This design was run with modified .lib files in place of the original ASAP7 PDK's. Gate delays, capacitances and power were changed (see the excerpt below), so these are not the results of the original ASAP7. The PDK's .lef, .gds and wire RC files are unchanged.

File: config.mk
export PLATFORM = asap7
export DESIGN_NAME = prog_loader
export DESIGN_NICKNAME = d
export VERILOG_FILES = /design/src/rtl/prog_loader.sv
export SDC_FILE = /design/constraint.sdc
export NUM_CORES = 1
export LEC_CHECK = 0
export ABC_AREA = 1
export BUFFER_PORTS_ARGS = -buffer_cell BUFx4_ASAP7_75t_R
export CAP_MARGIN = 15
export CORE_UTILIZATION = 59
export CORNER = TC
export DETAILED_ROUTE_END_ITERATION = 16
export PLACE_DENSITY = 0.8
export SLEW_MARGIN = 20
export SYNTH_ARGS = -nofsm -noshare
export SYNTH_HDL_FRONTEND = slang
export SYNTH_SLANG_ARGS = --single-unit
export TC_NLDM_LIB_FILES = /design/modified/asap7sc7p5t_AO_RVT_TT_nldm_211120.lib /design/modified/asap7sc7p5t_INVBUF_RVT_TT_nldm_220122.lib /design/modified/asap7sc7p5t_OA_RVT_TT_nldm_211120.lib /design/modified/asap7sc7p5t_SIMPLE_RVT_TT_nldm_211120.lib /design/modified/asap7sc7p5t_SEQ_RVT_TT_nldm_220123.lib
File: constraint.sdc
# times in ps, capacitances in fF
create_clock -name clk -period 191 [get_ports clk]
set_input_delay 9.55 -clock clk [delete_from_list [all_inputs] [get_ports clk]]
set_output_delay 9.55 -clock clk [all_outputs]
set_load 2 [all_outputs]
File: src/rtl/prog_loader.sv
// prog_loader: byte-serial program loader in front of the MIPS core.
// Parses a framed byte stream (A5, length hi/lo, 4*N data bytes, XOR checksum),
// writes big-endian instruction words to word addresses 0..N-1, and holds the
// core in reset until the whole frame has been loaded and its checksum matched.
//
// Handshake: a byte moves from the source into the loader on a rising edge where
// byte_valid && byte_ready are both high. The source keeps byte_data stable while
// byte_valid is high and unaccepted; byte_ready is a registered output that is high
// exactly while the loader is in a byte-consuming state.
module prog_loader #(
   parameter int ADDR_WIDTH = 10,
   parameter int MAX_WORDS  = 1024
) (
   input  logic                  clk,
   input  logic                  rst,
   input  logic                  start,
   input  logic                  byte_valid,
   input  logic [7:0]            byte_data,
   output logic                  byte_ready,
   output logic                  imem_we,
   output logic [ADDR_WIDTH-1:0] imem_addr,
   output logic [31:0]           imem_wdata,
   output logic                  cpu_rst,
   output logic                  done,
   output logic                  error,
   output logic [1:0]            err_code,
   output logic [ADDR_WIDTH:0]   word_count,
   output logic [2:0]            state_dbg
);

   typedef enum logic [2:0] {
      S_IDLE   = 3'd0,
      S_HDR    = 3'd1,
      S_LEN_HI = 3'd2,
      S_LEN_LO = 3'd3,
      S_DATA   = 3'd4,
      S_CSUM   = 3'd5,
      S_DONE   = 3'd6,
      S_ERR    = 3'd7
   } state_t;

   localparam logic [7:0]  HDR_BYTE = 8'hA5;
   localparam logic [16:0] MAX_LEN  = 17'(MAX_WORDS);

   state_t      state;
   logic [15:0] len;        // program length N in words
   logic [23:0] word_sr;    // first three bytes of the word being assembled
   logic [1:0]  byte_cnt;   // position of the next data byte inside its word
   logic [7:0]  csum;       // running XOR of data bytes

   logic        xfer;
   logic [15:0] len_next;
   logic        len_bad;
   logic [15:0] words_next;

   assign xfer       = byte_valid && byte_ready;
   assign len_next   = {len[15:8], byte_data};
   assign len_bad    = (len_next == 16'd0) || ({1'b0, len_next} > MAX_LEN);
   assign words_next = 16'(word_count) + 16'd1;
   assign state_dbg  = state;

   // Frame-parsing FSM; every output is registered and updated on the transition.
   always_ff @(posedge clk) begin
      if (rst) begin
         state      <= S_IDLE;
         byte_ready <= 1'b0;
         imem_we    <= 1'b0;
         imem_addr  <= '0;
         imem_wdata <= '0;
         cpu_rst    <= 1'b1;
         done       <= 1'b0;
         error      <= 1'b0;
         err_code   <= 2'd0;
         word_count <= '0;
         len        <= '0;
         word_sr    <= '0;
         byte_cnt   <= 2'd0;
         csum       <= '0;
      end else begin
         imem_we <= 1'b0;
         case (state)
            S_IDLE, S_DONE, S_ERR: begin
               if (state == S_IDLE) begin
                  word_count <= '0;
                  csum       <= '0;
                  byte_cnt   <= 2'd0;
               end
               if (start) begin
                  state      <= S_HDR;
                  byte_ready <= 1'b1;
                  cpu_rst    <= 1'b1;
                  done       <= 1'b0;
                  error      <= 1'b0;
                  err_code   <= 2'd0;
                  word_count <= '0;
                  csum       <= '0;
                  byte_cnt   <= 2'd0;
               end
            end
            S_HDR: begin
               if (xfer) begin
                  if (byte_data == HDR_BYTE) begin
                     state <= S_LEN_HI;
                  end else begin
                     state      <= S_ERR;
                     byte_ready <= 1'b0;
                     error      <= 1'b1;
                     err_code   <= 2'd1;
                  end
               end
            end
            S_LEN_HI: begin
               if (xfer) begin
                  len[15:8] <= byte_data;
                  state     <= S_LEN_LO;
               end
            end
            S_LEN_LO: begin
               if (xfer) begin
                  len <= len_next;
                  if (len_bad) begin
                     state      <= S_ERR;
                     byte_ready <= 1'b0;
                     error      <= 1'b1;
                     err_code   <= 2'd2;
                  end else begin
                     state <= S_DATA;
                  end
               end
            end
            S_DATA: begin
               if (xfer) begin
                  word_sr  <= {word_sr[15:0], byte_data};
                  csum     <= csum ^ byte_data;
                  byte_cnt <= byte_cnt + 2'd1;
                  if (byte_cnt == 2'd3) begin
                     imem_we    <= 1'b1;
                     imem_addr  <= word_count[ADDR_WIDTH-1:0];
                     imem_wdata <= {word_sr, byte_data};
                     word_count <= word_count + {{ADDR_WIDTH{1'b0}}, 1'b1};
                     // byte_ready stays high so the checksum can follow immediately
                     if (words_next == len) state <= S_CSUM;
                  end
               end
            end
            S_CSUM: begin
               if (xfer) begin
                  byte_ready <= 1'b0;
                  if (byte_data == csum) begin
                     state   <= S_DONE;
                     done    <= 1'b1;
                     cpu_rst <= 1'b0;
                  end else begin
                     state    <= S_ERR;
                     error    <= 1'b1;
                     err_code <= 2'd3;
                  end
               end
            end
            default: state <= S_IDLE;
         endcase
      end
   end

endmodule

File: asap7_excerpts/config.mk
# Excerpt of asap7/config.mk
# The design's config.mk overrides what is set with ?=.
export DONT_USE_CELLS          = *x1p*_ASAP7* *xp*_ASAP7*
export DONT_USE_CELLS          += SDF* ICG*
export PLACE_DENSITY ?= 0.60
export MIN_ROUTING_LAYER       ?= M2
export MIN_CLK_ROUTING_LAYER   ?= M4
export MAX_ROUTING_LAYER       ?= M7
File: asap7_excerpts/tech.lef
# Excerpt of asap7/lef/asap7_tech_1x_201209.lef
LAYER M1
  TYPE ROUTING ;
  DIRECTION VERTICAL ;
  PITCH 0.036 ;
  WIDTH 0.018 ;
END M1
LAYER M2
  TYPE ROUTING ;
  DIRECTION HORIZONTAL ;
  WIDTH 0.018 ;
  PITCH 0.045 0.036 ;
END M2
LAYER M3
  TYPE ROUTING ;
  DIRECTION VERTICAL ;
  PITCH 0.036 ;
  WIDTH 0.018 ;
END M3
LAYER M4
  TYPE ROUTING ;
  DIRECTION HORIZONTAL ;
  PITCH 0.048 ;
  WIDTH 0.024 ;
END M4
LAYER M5
  TYPE ROUTING ;
  DIRECTION VERTICAL ;
  PITCH 0.048 ;
  WIDTH 0.024 ;
END M5
LAYER M6
  TYPE ROUTING ;
  DIRECTION HORIZONTAL ;
  PITCH 0.064 ;
  WIDTH 0.032 ;
END M6
LAYER M7
  TYPE ROUTING ;
  DIRECTION VERTICAL ;
  PITCH 0.064 ;
  WIDTH 0.032 ;
  TYPE ROUTING ;
  DIRECTION VERTICAL ;
END M7
# Excerpt of asap7/lef/asap7sc7p5t_28_R_1x_220121a.lef
SITE asap7sc7p5t
  CLASS CORE ;
  SIZE 0.054 BY 0.270 ;
END asap7sc7p5t
File: asap7_excerpts/setRC.tcl
# Excerpt of asap7/setRC.tcl
# Resistance in kohm and capacitance in fF, per um of wire. Final timing uses extracted values instead.
set_layer_rc -layer M2 -resistance 4.62311E-02 -capacitance 1.84542E-01
set_layer_rc -layer M3 -resistance 3.63251E-02 -capacitance 1.53955E-01
set_layer_rc -layer M4 -resistance 2.03083E-02 -capacitance 1.89434E-01
set_layer_rc -layer M5 -resistance 1.93005E-02 -capacitance 1.71593E-01
set_layer_rc -layer M6 -resistance 1.18619E-02 -capacitance 1.76146E-01
set_layer_rc -layer M7 -resistance 1.25311E-02 -capacitance 1.47030E-01
set_wire_rc -signal -resistance 3.23151E-02 -capacitance 1.73323E-01
set_wire_rc -clock -resistance 5.13971E-02 -capacitance 1.44549E-01
File: asap7_excerpts/modified/cells.lib
/* modified .lib (not the original values) */
/* An excerpt, not the whole library; the values are the modified ones that the flow read. It holds,
   for a selection of cell families, the type with the most instances after synthesis. Some cells of
   the worst setup path after synthesis are included. Some of that path's arcs have their delay
   table, with only the index points near the path's slews and loads. Of an arc's conditions, only
   those that set its delay on the path are kept. Further tables are examples, with their first few
   index points only. All files have the units and conditions of the first. Other cells, attributes
   and tables are omitted. */
/* /design/modified/asap7sc7p5t_AO_RVT_TT_nldm_211120.lib (modified) */
library (asap7sc7p5t_AO_RVT_TT_nldm_211120) {
  delay_model : table_lookup;
  capacitive_load_unit (1,ff);
  leakage_power_unit : "1pW";
  time_unit : "1ps";
  voltage_unit : "1V";
  nom_voltage : 0.7;
  lu_table_template (delay_template_7x7_x1) {
    variable_1 : input_net_transition;
    variable_2 : total_output_net_capacitance;
  }
  cell (AO21x1_ASAP7_75t_R) {
    area : 0.08748;
    leakage_power () {
      value : 144.386;
    }
    pin (Y) {
      direction : output;
      function : "(A1 * A2) + (B)";
    }
    pin (A1) {
      direction : input;
      capacitance : 0.517103;
      rise_capacitance : 0.517103;
      fall_capacitance : 0.509155;
    }
    pin (A2) {
      direction : input;
      capacitance : 0.530119;
      rise_capacitance : 0.530119;
      fall_capacitance : 0.529737;
    }
    pin (B) {
      direction : input;
      capacitance : 0.530785;
      rise_capacitance : 0.524994;
      fall_capacitance : 0.530785;
    }
  }
  cell (AOI211x1_ASAP7_75t_R) {
    area : 0.17496;
    pin (Y) {
      direction : output;
      function : "(!A1 * !B * !C) + (!A2 * !B * !C)";
      timing () {
        related_pin : "B";
        timing_sense : negative_unate;
        timing_type : combinational;
        when : "(!A1 * A2 * !C)";
        cell_fall (delay_template_7x7_x1) {
          index_1 ("10, 20, 40");
          index_2 ("1.44, 2.88, 5.76");
          values ( \
            "8.54551, 11.8251, 18.3116", \
            "10.9362, 14.2289, 20.7134", \
            "14.6976, 18.917, 25.6901" \
          );
        }
      }
    }
    pin (A1) {
      direction : input;
      capacitance : 0.763857;
      rise_capacitance : 0.756426;
      fall_capacitance : 0.763857;
    }
    pin (A2) {
      direction : input;
      capacitance : 0.841704;
      rise_capacitance : 0.827025;
      fall_capacitance : 0.841704;
    }
    pin (B) {
      direction : input;
      capacitance : 0.819025;
      rise_capacitance : 0.806276;
      fall_capacitance : 0.819025;
    }
    pin (C) {
      direction : input;
      capacitance : 0.896697;
      rise_capacitance : 0.896697;
      fall_capacitance : 0.896064;
    }
  }
}
/* /design/modified/asap7sc7p5t_INVBUF_RVT_TT_nldm_220122.lib (modified) */
library (asap7sc7p5t_INVBUF_RVT_TT_nldm_211120) {
  lu_table_template (delay_template_7x7_x1) {
    variable_1 : input_net_transition;
    variable_2 : total_output_net_capacitance;
  }
  power_lut_template (power_template_7x7_x1) {
    variable_1 : input_transition_time;
    variable_2 : total_output_net_capacitance;
  }
  cell (BUFx2_ASAP7_75t_R) {
    area : 0.0729;
    leakage_power () {
      value : 125.512;
    }
    pin (Y) {
      direction : output;
      function : "A";
      timing () {
        related_pin : "A";
        timing_sense : positive_unate;
        timing_type : combinational;
        cell_rise (delay_template_7x7_x1) {
          index_1 ("5, 10");
          index_2 ("1.44, 2.88, 5.76");
          values ( \
            "11.1404, 13.3216, 17.252", \
            "12.3098, 14.4451, 18.4476" \
          );
        }
      }
    }
    pin (A) {
      direction : input;
      capacitance : 0.512908;
      rise_capacitance : 0.512908;
      fall_capacitance : 0.512861;
    }
  }
  cell (INVx1_ASAP7_75t_R) {
    area : 0.04374;
    leakage_power () {
      value : 64.4601;
    }
    pin (Y) {
      direction : output;
      function : "!A";
      internal_power () {
        related_pin : "A";
        rise_power (power_template_7x7_x1) {
          index_1 ("5, 10, 20");
          index_2 ("0.72, 1.44, 2.88");
          values ( \
            "0.125223, 0.1285, 0.130713", \
            "0.119724, 0.122815, 0.123762", \
            "0.117796, 0.11975, 0.123634" \
          );
        }
      }
    }
    pin (A) {
      direction : input;
      capacitance : 0.595131;
      rise_capacitance : 0.595131;
      fall_capacitance : 0.594861;
    }
  }
  cell (INVx2_ASAP7_75t_R) {
    area : 0.05832;
    pin (Y) {
      direction : output;
      function : "!A";
      timing () {
        related_pin : "A";
        timing_sense : negative_unate;
        timing_type : combinational;
        cell_rise (delay_template_7x7_x1) {
          index_1 ("10, 20, 40");
          index_2 ("1.44, 2.88");
          values ( \
            "5.46437, 7.38368", \
            "7.30666, 9.78067", \
            "9.81347, 13.2551" \
          );
        }
      }
    }
    pin (A) {
      direction : input;
      capacitance : 1.1451;
      rise_capacitance : 1.1451;
      fall_capacitance : 1.14395;
    }
  }
}
/* /design/modified/asap7sc7p5t_OA_RVT_TT_nldm_211120.lib (modified) */
library (asap7sc7p5t_OA_RVT_TT_nldm_211120) {
  lu_table_template (delay_template_7x7_x1) {
    variable_1 : input_net_transition;
    variable_2 : total_output_net_capacitance;
  }
  cell (OA21x2_ASAP7_75t_R) {
    area : 0.10206;
    leakage_power () {
      value : 136.923;
    }
    pin (Y) {
      direction : output;
      function : "(A1 * B) + (A2 * B)";
      timing () {
        related_pin : "A1";
        timing_sense : positive_unate;
        timing_type : combinational;
        cell_rise (delay_template_7x7_x1) {
          index_1 ("5, 10");
          index_2 ("1.44, 2.88");
          values ( \
            "12.8313, 15.0747", \
            "13.7565, 15.9984" \
          );
        }
      }
    }
    pin (A1) {
      direction : input;
      capacitance : 0.560231;
      rise_capacitance : 0.552616;
      fall_capacitance : 0.560231;
    }
    pin (A2) {
      direction : input;
      capacitance : 0.59074;
      rise_capacitance : 0.589763;
      fall_capacitance : 0.59074;
    }
    pin (B) {
      direction : input;
      capacitance : 0.578381;
      rise_capacitance : 0.578381;
      fall_capacitance : 0.570762;
    }
  }
}
/* /design/modified/asap7sc7p5t_SIMPLE_RVT_TT_nldm_211120.lib (modified) */
library (asap7sc7p5t_SIMPLE_RVT_TT_nldm_211120) {
  lu_table_template (delay_template_7x7_x1) {
    variable_1 : input_net_transition;
    variable_2 : total_output_net_capacitance;
  }
  power_lut_template (power_template_7x7_x1) {
    variable_1 : input_transition_time;
    variable_2 : total_output_net_capacitance;
  }
  cell (AND2x2_ASAP7_75t_R) {
    area : 0.08748;
    leakage_power () {
      value : 142.297;
    }
    pin (Y) {
      direction : output;
      function : "(A * B)";
      timing () {
        related_pin : "A";
        timing_sense : positive_unate;
        timing_type : combinational;
        cell_rise (delay_template_7x7_x1) {
          index_1 ("5, 10, 20");
          index_2 ("1.44, 2.88");
          values ( \
            "13.7351, 16.2679", \
            "14.5913, 17.1164", \
            "16.2231, 18.7438" \
          );
        }
      }
    }
    pin (A) {
      direction : input;
      capacitance : 0.347995;
      rise_capacitance : 0.347995;
      fall_capacitance : 0.338474;
    }
    pin (B) {
      direction : input;
      capacitance : 0.378952;
      rise_capacitance : 0.378738;
      fall_capacitance : 0.378952;
    }
  }
  cell (NAND2x1_ASAP7_75t_R) {
    area : 0.08748;
    leakage_power () {
      value : 85.7614;
    }
    pin (Y) {
      direction : output;
      function : "(!A) + (!B)";
      timing () {
        related_pin : "A";
        timing_sense : negative_unate;
        timing_type : combinational;
        cell_rise (delay_template_7x7_x1) {
          index_1 ("20, 40");
          index_2 ("1.44, 2.88");
          values ( \
            "9.93989, 13.0317", \
            "13.4198, 17.037" \
          );
        }
      }
      internal_power () {
        related_pin : "B";
        rise_power (power_template_7x7_x1) {
          index_1 ("5, 10, 20");
          index_2 ("0.72, 1.44");
          values ( \
            "0.143482, 0.14919", \
            "0.137838, 0.142309", \
            "0.132254, 0.135656" \
          );
        }
      }
    }
    pin (A) {
      direction : input;
      capacitance : 0.752539;
      rise_capacitance : 0.752539;
      fall_capacitance : 0.725018;
    }
    pin (B) {
      direction : input;
      capacitance : 0.752652;
      rise_capacitance : 0.751521;
      fall_capacitance : 0.752652;
    }
  }
  cell (NOR2x1_ASAP7_75t_R) {
    area : 0.08748;
    leakage_power () {
      value : 115.709;
    }
    pin (Y) {
      direction : output;
      function : "(!A * !B)";
    }
    pin (A) {
      direction : input;
      capacitance : 0.981333;
      rise_capacitance : 0.944468;
      fall_capacitance : 0.981333;
    }
    pin (B) {
      direction : input;
      capacitance : 0.996836;
      rise_capacitance : 0.996836;
      fall_capacitance : 0.994416;
    }
  }
  cell (NOR2x2_ASAP7_75t_R) {
    area : 0.1458;
    pin (Y) {
      direction : output;
      function : "(!A * !B)";
      timing () {
        related_pin : "B";
        timing_sense : negative_unate;
        timing_type : combinational;
        cell_fall (delay_template_7x7_x1) {
          index_1 ("5, 10, 20, 40");
          index_2 ("1.44, 2.88, 5.76, 11.52");
          values ( \
            "5.38075, 7.11186, 10.527, 17.2187", \
            "6.51359, 8.25702, 11.7153, 18.4467", \
            "8.3807, 10.6109, 14.2118, 20.9011", \
            "10.9469, 14.0165, 18.7034, 25.9913" \
          );
        }
      }
    }
    pin (A) {
      direction : input;
      capacitance : 1.89217;
      rise_capacitance : 1.82539;
      fall_capacitance : 1.89217;
    }
    pin (B) {
      direction : input;
      capacitance : 2.00981;
      rise_capacitance : 2.00981;
      fall_capacitance : 2.00265;
    }
  }
  cell (OR3x1_ASAP7_75t_R) {
    area : 0.08748;
    leakage_power () {
      value : 83.9685;
    }
    pin (Y) {
      direction : output;
      function : "(A) + (B) + (C)";
      timing () {
        related_pin : "C";
        timing_sense : positive_unate;
        timing_type : combinational;
        cell_fall (delay_template_7x7_x1) {
          index_1 ("5, 10, 20");
          index_2 ("1.44, 2.88");
          values ( \
            "26.49, 31.4809", \
            "27.4435, 32.4416", \
            "29.1936, 34.1711" \
          );
        }
      }
    }
    pin (A) {
      direction : input;
      capacitance : 0.550103;
      rise_capacitance : 0.550103;
      fall_capacitance : 0.548153;
    }
    pin (B) {
      direction : input;
      capacitance : 0.514348;
      rise_capacitance : 0.503821;
      fall_capacitance : 0.514348;
    }
    pin (C) {
      direction : input;
      capacitance : 0.514614;
      rise_capacitance : 0.503105;
      fall_capacitance : 0.514614;
    }
  }
  cell (XOR2x2_ASAP7_75t_R) {
    area : 0.16038;
    leakage_power () {
      value : 203.401;
    }
    pin (Y) {
      direction : output;
      function : "(A * !B) + (!A * B)";
      timing () {
        related_pin : "A";
        timing_sense : positive_unate;
        timing_type : combinational;
        when : "!B";
        cell_rise (delay_template_7x7_x1) {
          index_1 ("5, 10, 20");
          index_2 ("1.44, 2.88, 5.76");
          values ( \
            "15.2302, 17.8132, 22.24", \
            "16.0278, 18.609, 23.0357", \
            "17.5067, 20.0758, 24.4871" \
          );
        }
      }
    }
    pin (A) {
      direction : input;
      capacitance : 0.856378;
      rise_capacitance : 0.780407;
      fall_capacitance : 0.856378;
    }
    pin (B) {
      direction : input;
      capacitance : 0.903989;
      rise_capacitance : 0.903989;
      fall_capacitance : 0.896833;
    }
  }
}
/* /design/modified/asap7sc7p5t_SEQ_RVT_TT_nldm_220123.lib (modified) */
library (asap7sc7p5t_SEQ_RVT_TT_nldm_220123) {
  lu_table_template (delay_template_7x7) {
    variable_1 : input_net_transition;
    variable_2 : total_output_net_capacitance;
  }
  power_lut_template (passive_power_template_7x1) {
    variable_1 : input_transition_time;
  }
  cell (DFFHQNx1_ASAP7_75t_R) {
    area : 0.2916;
    leakage_power () {
      value : 156.221;
    }
    pin (QN) {
      direction : output;
      function : "IQN";
      timing () {
        related_pin : "CLK";
        timing_sense : non_unate;
        timing_type : rising_edge;
        cell_fall (delay_template_7x7) {
          index_1 ("5, 10, 20");
          index_2 ("1.44, 2.88, 5.76");
          values ( \
            "26.8334, 31.2408, 37.8267", \
            "27.7542, 32.162, 38.7482", \
            "29.4889, 33.8958, 40.4836" \
          );
        }
      }
    }
    pin (CLK) {
      direction : input;
      capacitance : 0.356052;
      rise_capacitance : 0.35585;
      fall_capacitance : 0.356052;
      internal_power () {
        when : "(!D * !QN)";
        fall_power (passive_power_template_7x1) {
          index_1 ("5, 10");
          values ( \
            "0.636959, 0.63315" \
          );
        }
      }
    }
    pin (D) {
      direction : input;
      capacitance : 0.419117;
      rise_capacitance : 0.419117;
      fall_capacitance : 0.41678;
    }
    ff (IQN,IQNN) {
      clocked_on : "CLK";
      next_state : "!D";
    }
  }
}
The following results are with the modified .lib, not the original.
# --- Use of the excerpt's cells after synthesis ---
synth_cell_usage:
  columns: ["cell_type", "n", "area_um2"]
  rows:
  - ["INVx1", 121, 5.293]
  - ["DFFHQNx1", 113, 32.951]
  - ["NAND2x1", 103, 9.010]
  - ["AO21x1", 48, 4.199]
  - ["OA21x2", 47, 4.797]
  - ["BUFx2", 24, 1.750]
  - ["NOR2x1", 17, 1.487]
  - ["AND2x2", 9, 0.787]
  - ["XOR2x2", 8, 1.283]
  - ["INVx2", 7, 0.408]
  - ["NOR2x2", 6, 0.875]
  - ["OR3x1", 4, 0.350]
  - ["AOI211x1", 1, 0.175]
  - ["types not in the excerpt (15)", 146, 18.794]
  - ["total", 654, 82.158]

# --- Worst setup path after synthesis, arc by arc ---
# No wires, ideal clock.
synth_launch:
  path_kind: "reg2reg"
  launch_clock_arrival_ps: 0.0
synth_path_arcs:
  columns: ["cell_type", "arc", "edge_in_out", "input_transition_ps", "fanout", "load_cap_fF", "arc_delay_ps"]
  rows:
  - ["DFFHQNx1", "CLK->QN", "rise->fall", 0.0, 3, 4.86, 34.8]
  - ["INVx4", "A->Y", "fall->rise", 25.2, 5, 6.02, 11.0]
  - ["NOR2x2", "B->Y", "rise->fall", 12.8, 6, 3.93, 10.2]
  - ["OR3x1", "C->Y", "fall->fall", 15.4, 2, 1.66, 29.1]
  - ["INVx2", "A->Y", "fall->rise", 15.3, 2, 2.10, 7.5]
  - ["NAND2x2", "B->Y", "rise->fall", 8.6, 2, 2.76, 5.2]
  - ["NAND3x2", "A->Y", "fall->rise", 6.6, 3, 2.33, 6.6]
  - ["AOI211x1", "B->Y", "rise->fall", 12.8, 4, 3.48, 13.8]
  - ["NAND2x1", "A->Y", "fall->rise", 38.6, 2, 1.50, 13.3]
  - ["NAND2x1", "B->Y", "rise->fall", 14.1, 1, 0.90, 5.1]
  - ["AOI21x1", "A2->Y", "fall->rise", 5.7, 1, 0.42, 6.4]
synth_capture:
  arrival_time_ps: 143.1
  required_ps: 180.5
  slack_ps: 37.5

The following results are with the modified .lib, not the original.
==> impl_metrics.py <==
metrics = {
    "critical_path": {
        "worstReg2RegStart": "word_count[0]",
        "setup_slack_reg_to_reg_ps": 20,
        "crit_path_start": "word_count[0]",
        "end_of_the_worst_register_to_register_path": "state_dbg[2]",
        "worst_setup_path_end_kind": "flip-flop",
        "worstPathArrival_ps": 210,
        "setup.worst_path.class": "reg -> reg",
        "crit_required_ps": 231,
        "critical_path_peak_fanout": 7,
        "length_in_cells_of_the_worst_reg_to_reg_path": 14,
        "worst_setup_path_start_kind": "flip-flop",
    },
    "placement": {
        "routability_congestion": 0.554,
        "port-buffer-count": 74,
        "dpl.hpwl_um": 1110,
        "place_worst_setup_slack_ps": 20.8,
    },
    "clock_tree": {
        "clock_latency_ps": 50,
        "cts_resized": 0,
        "ctsLongestPathBuffers": 2,
        "cts_bufs_inserted": 17,
        "clk_pin_slew_ps": 8,
        "cts_root_buf": "BUFx4_ASAP7_75t_R",
        "clock_sinks": 113,
        "cts_htree_levels": 4,
        "cts_tree": "done",
    },
    "final_layout": {
        "area_delta_synth_final_pct": 18.1,
        "layout.cells.most_common_list": "INVx1_ASAP7_75t_R, DFFHQNx1_ASAP7_75t_R, NAND2x1_ASAP7_75t_R",
        "finalCoreUtilization_pct": 71.0,
        "nFillCells": 708,
        "final_nets": 751,
        "final_common_cell": "INVx1_ASAP7_75t_R",
        "fraction_of_layout_cells_with_a_size_suffix_above_1_pct": 32.0,
        "count_of_antenna_diodes_in_the_layout": 0,
    },
    "pwr": {
        "ir_worst_vdd_v": 0.00825,
        "power_leakage_nw": 88.3,
        "power.density_cell_area_nw_per_um2": 21800,
    },
    "min_path": {
        "hold_path_end": "done",
        "source_of_the_worst_hold_timing_path": "start",
        "timing.hold.worst.class": "in -> reg",
        "hold_path_depth": 8,
    },
    "logic_synthesis": {
        "synth_area_per_cell_um2": 0.126,
        "synth_cells": 654,
        "ys_seq_area_share_pct": 40.1,
        "yosys-top-cells-area": "DFFHQNx1_ASAP7_75t_R, NAND2x1_ASAP7_75t_R, INVx1_ASAP7_75t_R",
        "synth_top_area_cell": "DFFHQNx1_ASAP7_75t_R",
        "synthDominantCellAreaShare_pct": 40.1,
        "synth_fp_nets": 666,
        "yosys.cell_types.count": 28,
        "ys.warnings.count": 1,
        "number_of_synthesized_register_bits": 113,
        "synth_area_um2": 82.2,
    },
    "job": {
        "cap_violations": 0,
    },
    "sta": {
        "clock-skew-final_ps": 3.11,
        "report.final.slew_viol_count": 0,
        "final_min_period_over_clock_period_pct": 89.4,
        "fin_ws_ps": 20.2,
        "hold_violations": 0,
        "maxClockFrequency_mhz": 5850,
        "fin_setup_tns_ps": 0,
        "worstMarginPinSlew_ps": 86.5,
        "hold_slack_ps": 2.27,
        "maxSlewHeadroom_pct": 73.0,
        "setup-violations-final": 0,
        "unrepaired_setup_endpoints_after_global_routing": "false",
        "period_needed_ps": 171,
    },
    "grt": {
        "grt_usage_pct": 10.1,
        "global_route.overflow_total": 0,
        "first_pass_grt_wire_length_um": 2500,
        "first_global_vias": 5369,
        "largest_net_degree_at_the_start_of_global_routing": 47,
    },
    "detailed_routing": {
        "drt-total-wl_um": 1500,
        "initialDrtViolationCount": 98,
        "m4RoutedLength_um": 116,
        "avgViaCountPerCell": 6.68,
        "final_antenna_net_count": 0,
        "detail_route.wirelength.m2_um": 596,
        "drc": 0,
        "m3RoutedLength_um": 752,
        "drt_pre_antenna_iters": 4,
        "detailroute.via_count": 5592,
        "routedWlPerCell_um": 1.79,
    },
    "floorplan": {
        "floorplan.die_area_um2": 190,
        "die_w_um": 13.8,
        "ios": 75,
        "core-area_um2": 137,
        "die_height_um": 13.8,
        "start_util_pct": 60.1,
        "row_count": 43,
    },
    "status": {
        "run_status": "finished clean",
    },
}
-- metrics by stage --
stage	cell area, um2	instances	power [mW]
2_1_floorplan	82.2	654	1.33
3_3_place_gp	91.0	796	1.40
3_5_place_dp	91.0	796	1.41
4_1_cts	97.1	837	2.12
5_1_grt	97.1	837	2.17
6_report	97.1	837	2.11
-- synthesized netlist by cell type --
library cell	number
BUFx3_ASAP7_75t_R	2
BUFx4f_ASAP7_75t_R	3
BUFx6f_ASAP7_75t_R	1
DFFHQNx1_ASAP7_75t_R	113
AOI211x1_ASAP7_75t_R	1
INVx1_ASAP7_75t_R	121
OA21x2_ASAP7_75t_R	47
AOI21x1_ASAP7_75t_R	41
NAND2x1_ASAP7_75t_R	103
OAI21x1_ASAP7_75t_R	13
OAI22x1_ASAP7_75t_R	17
NAND2x2_ASAP7_75t_R	4
INVx3_ASAP7_75t_R	2
AND4x1_ASAP7_75t_R	6
XOR2x2_ASAP7_75t_R	8
NOR2x1_ASAP7_75t_R	17
AND2x2_ASAP7_75t_R	9
INVx2_ASAP7_75t_R	7
NOR2x2_ASAP7_75t_R	6
NAND3x1_ASAP7_75t_R	25
AND2x4_ASAP7_75t_R	1
NAND3x2_ASAP7_75t_R	2
INVx4_ASAP7_75t_R	2
BUFx2_ASAP7_75t_R	24
AO21x1_ASAP7_75t_R	48
OR3x1_ASAP7_75t_R	4
OA211x2_ASAP7_75t_R	25
AND3x1_ASAP7_75t_R	2
-- where the power goes --
group | leakage [nW] | switching, mW | internal (mW)
Clock | 7.15 | 0.249 | 0.466
Sequential | 16.8 | 0.0320 | 0.857
Combinational | 64.3 | 0.324 | 0.184
Total | 88.3 | 0.605 | 1.51
-- registers in the layout, summed over array words and instances, names as in the netlist --
register / flops
byte_cnt: 2
byte_ready: 1
cpu_rst: 1
csum: 8
done: 1
err_code: 2
error: 1
imem_addr: 10
imem_wdata: 32
imem_we: 1
len: 16
state_dbg: 3
word_count: 11
word_sr: 24
-- how the worst max path moves through the flow --
stage              endpoint  cells past startpoint
3_3_place_gp   state_dbg[1]                     14
4_1_cts        state_dbg[2]                     14
6_report       state_dbg[2]                     14
2_1_floorplan  state_dbg[1]                     10
3_5_place_dp   state_dbg[2]                     14
5_1_grt        state_dbg[2]                     14
-- kinds of logic after synthesis --
| kind of cell | count (synthesis) | share of synthesized area, % |
|---|---|---|
| AO/OA/AOI/OAI | 192 | 25.4 |
| XOR/XNOR | 8 | 1.56 |
| buffers and inverters | 162 | 10.3 |
| flip-flops | 113 | 40.1 |
| AND/OR/NAND/NOR | 179 | 22.7 |
-- timing repair --
item	in CTS	in global routing
setup buffers	0	0
hold endpoints to repair	11	0
endpoints found under the setup margin	0	0
hold buffers	10	0
-- area by class of cell --
type | instances | area, um2 | share of cell area (%)
Multi-Input combinational cell | 379 | 40.8 | 42.0
Clock inverter | 5 | 0.350 | 0.361
Tap cell | 86 | 2.51 | 2.58
Timing Repair Buffer | 96 | 9.51 | 9.79
Inverter | 132 | 6.02 | 6.20
Sequential cell | 113 | 33.0 | 33.9
Clock buffer | 26 | 4.96 | 5.11
-- metal layers --
metal / track usage (%) / share of wire [%] / up-vias
M1: - / - / 2258
M2: 22.9 / 40 / 3017
M3: 20.2 / 50 / 268
M4: 3.44 / 7.7 / 49
M5: 2.65 / 2.1 / 0
M6: 0 / 0 / 0
M7: 0 / 0 / -
-- critical path, stage by stage, from the launching register on --
cell and delay (ps):
DFFHQNx1_ASAP7_75t_R 43, NOR2x2_ASAP7_75t_R 17, NAND3x2_ASAP7_75t_R 16, INVx3_ASAP7_75t_R 8, NAND2x1_ASAP7_75t_R 8, NAND2x1_ASAP7_75t_R 7
NAND2x1_ASAP7_75t_R 5, NAND2x1_ASAP7_75t_R 4, NAND2x1_ASAP7_75t_R 5, INVx1_ASAP7_75t_R 5, NAND2x1_ASAP7_75t_R 6, OAI21x1_ASAP7_75t_R 11
NAND2x1_ASAP7_75t_R 10, NAND2x1_ASAP7_75t_R 6, AOI21x1_ASAP7_75t_R 7
(Power assumes the default switching activity.)
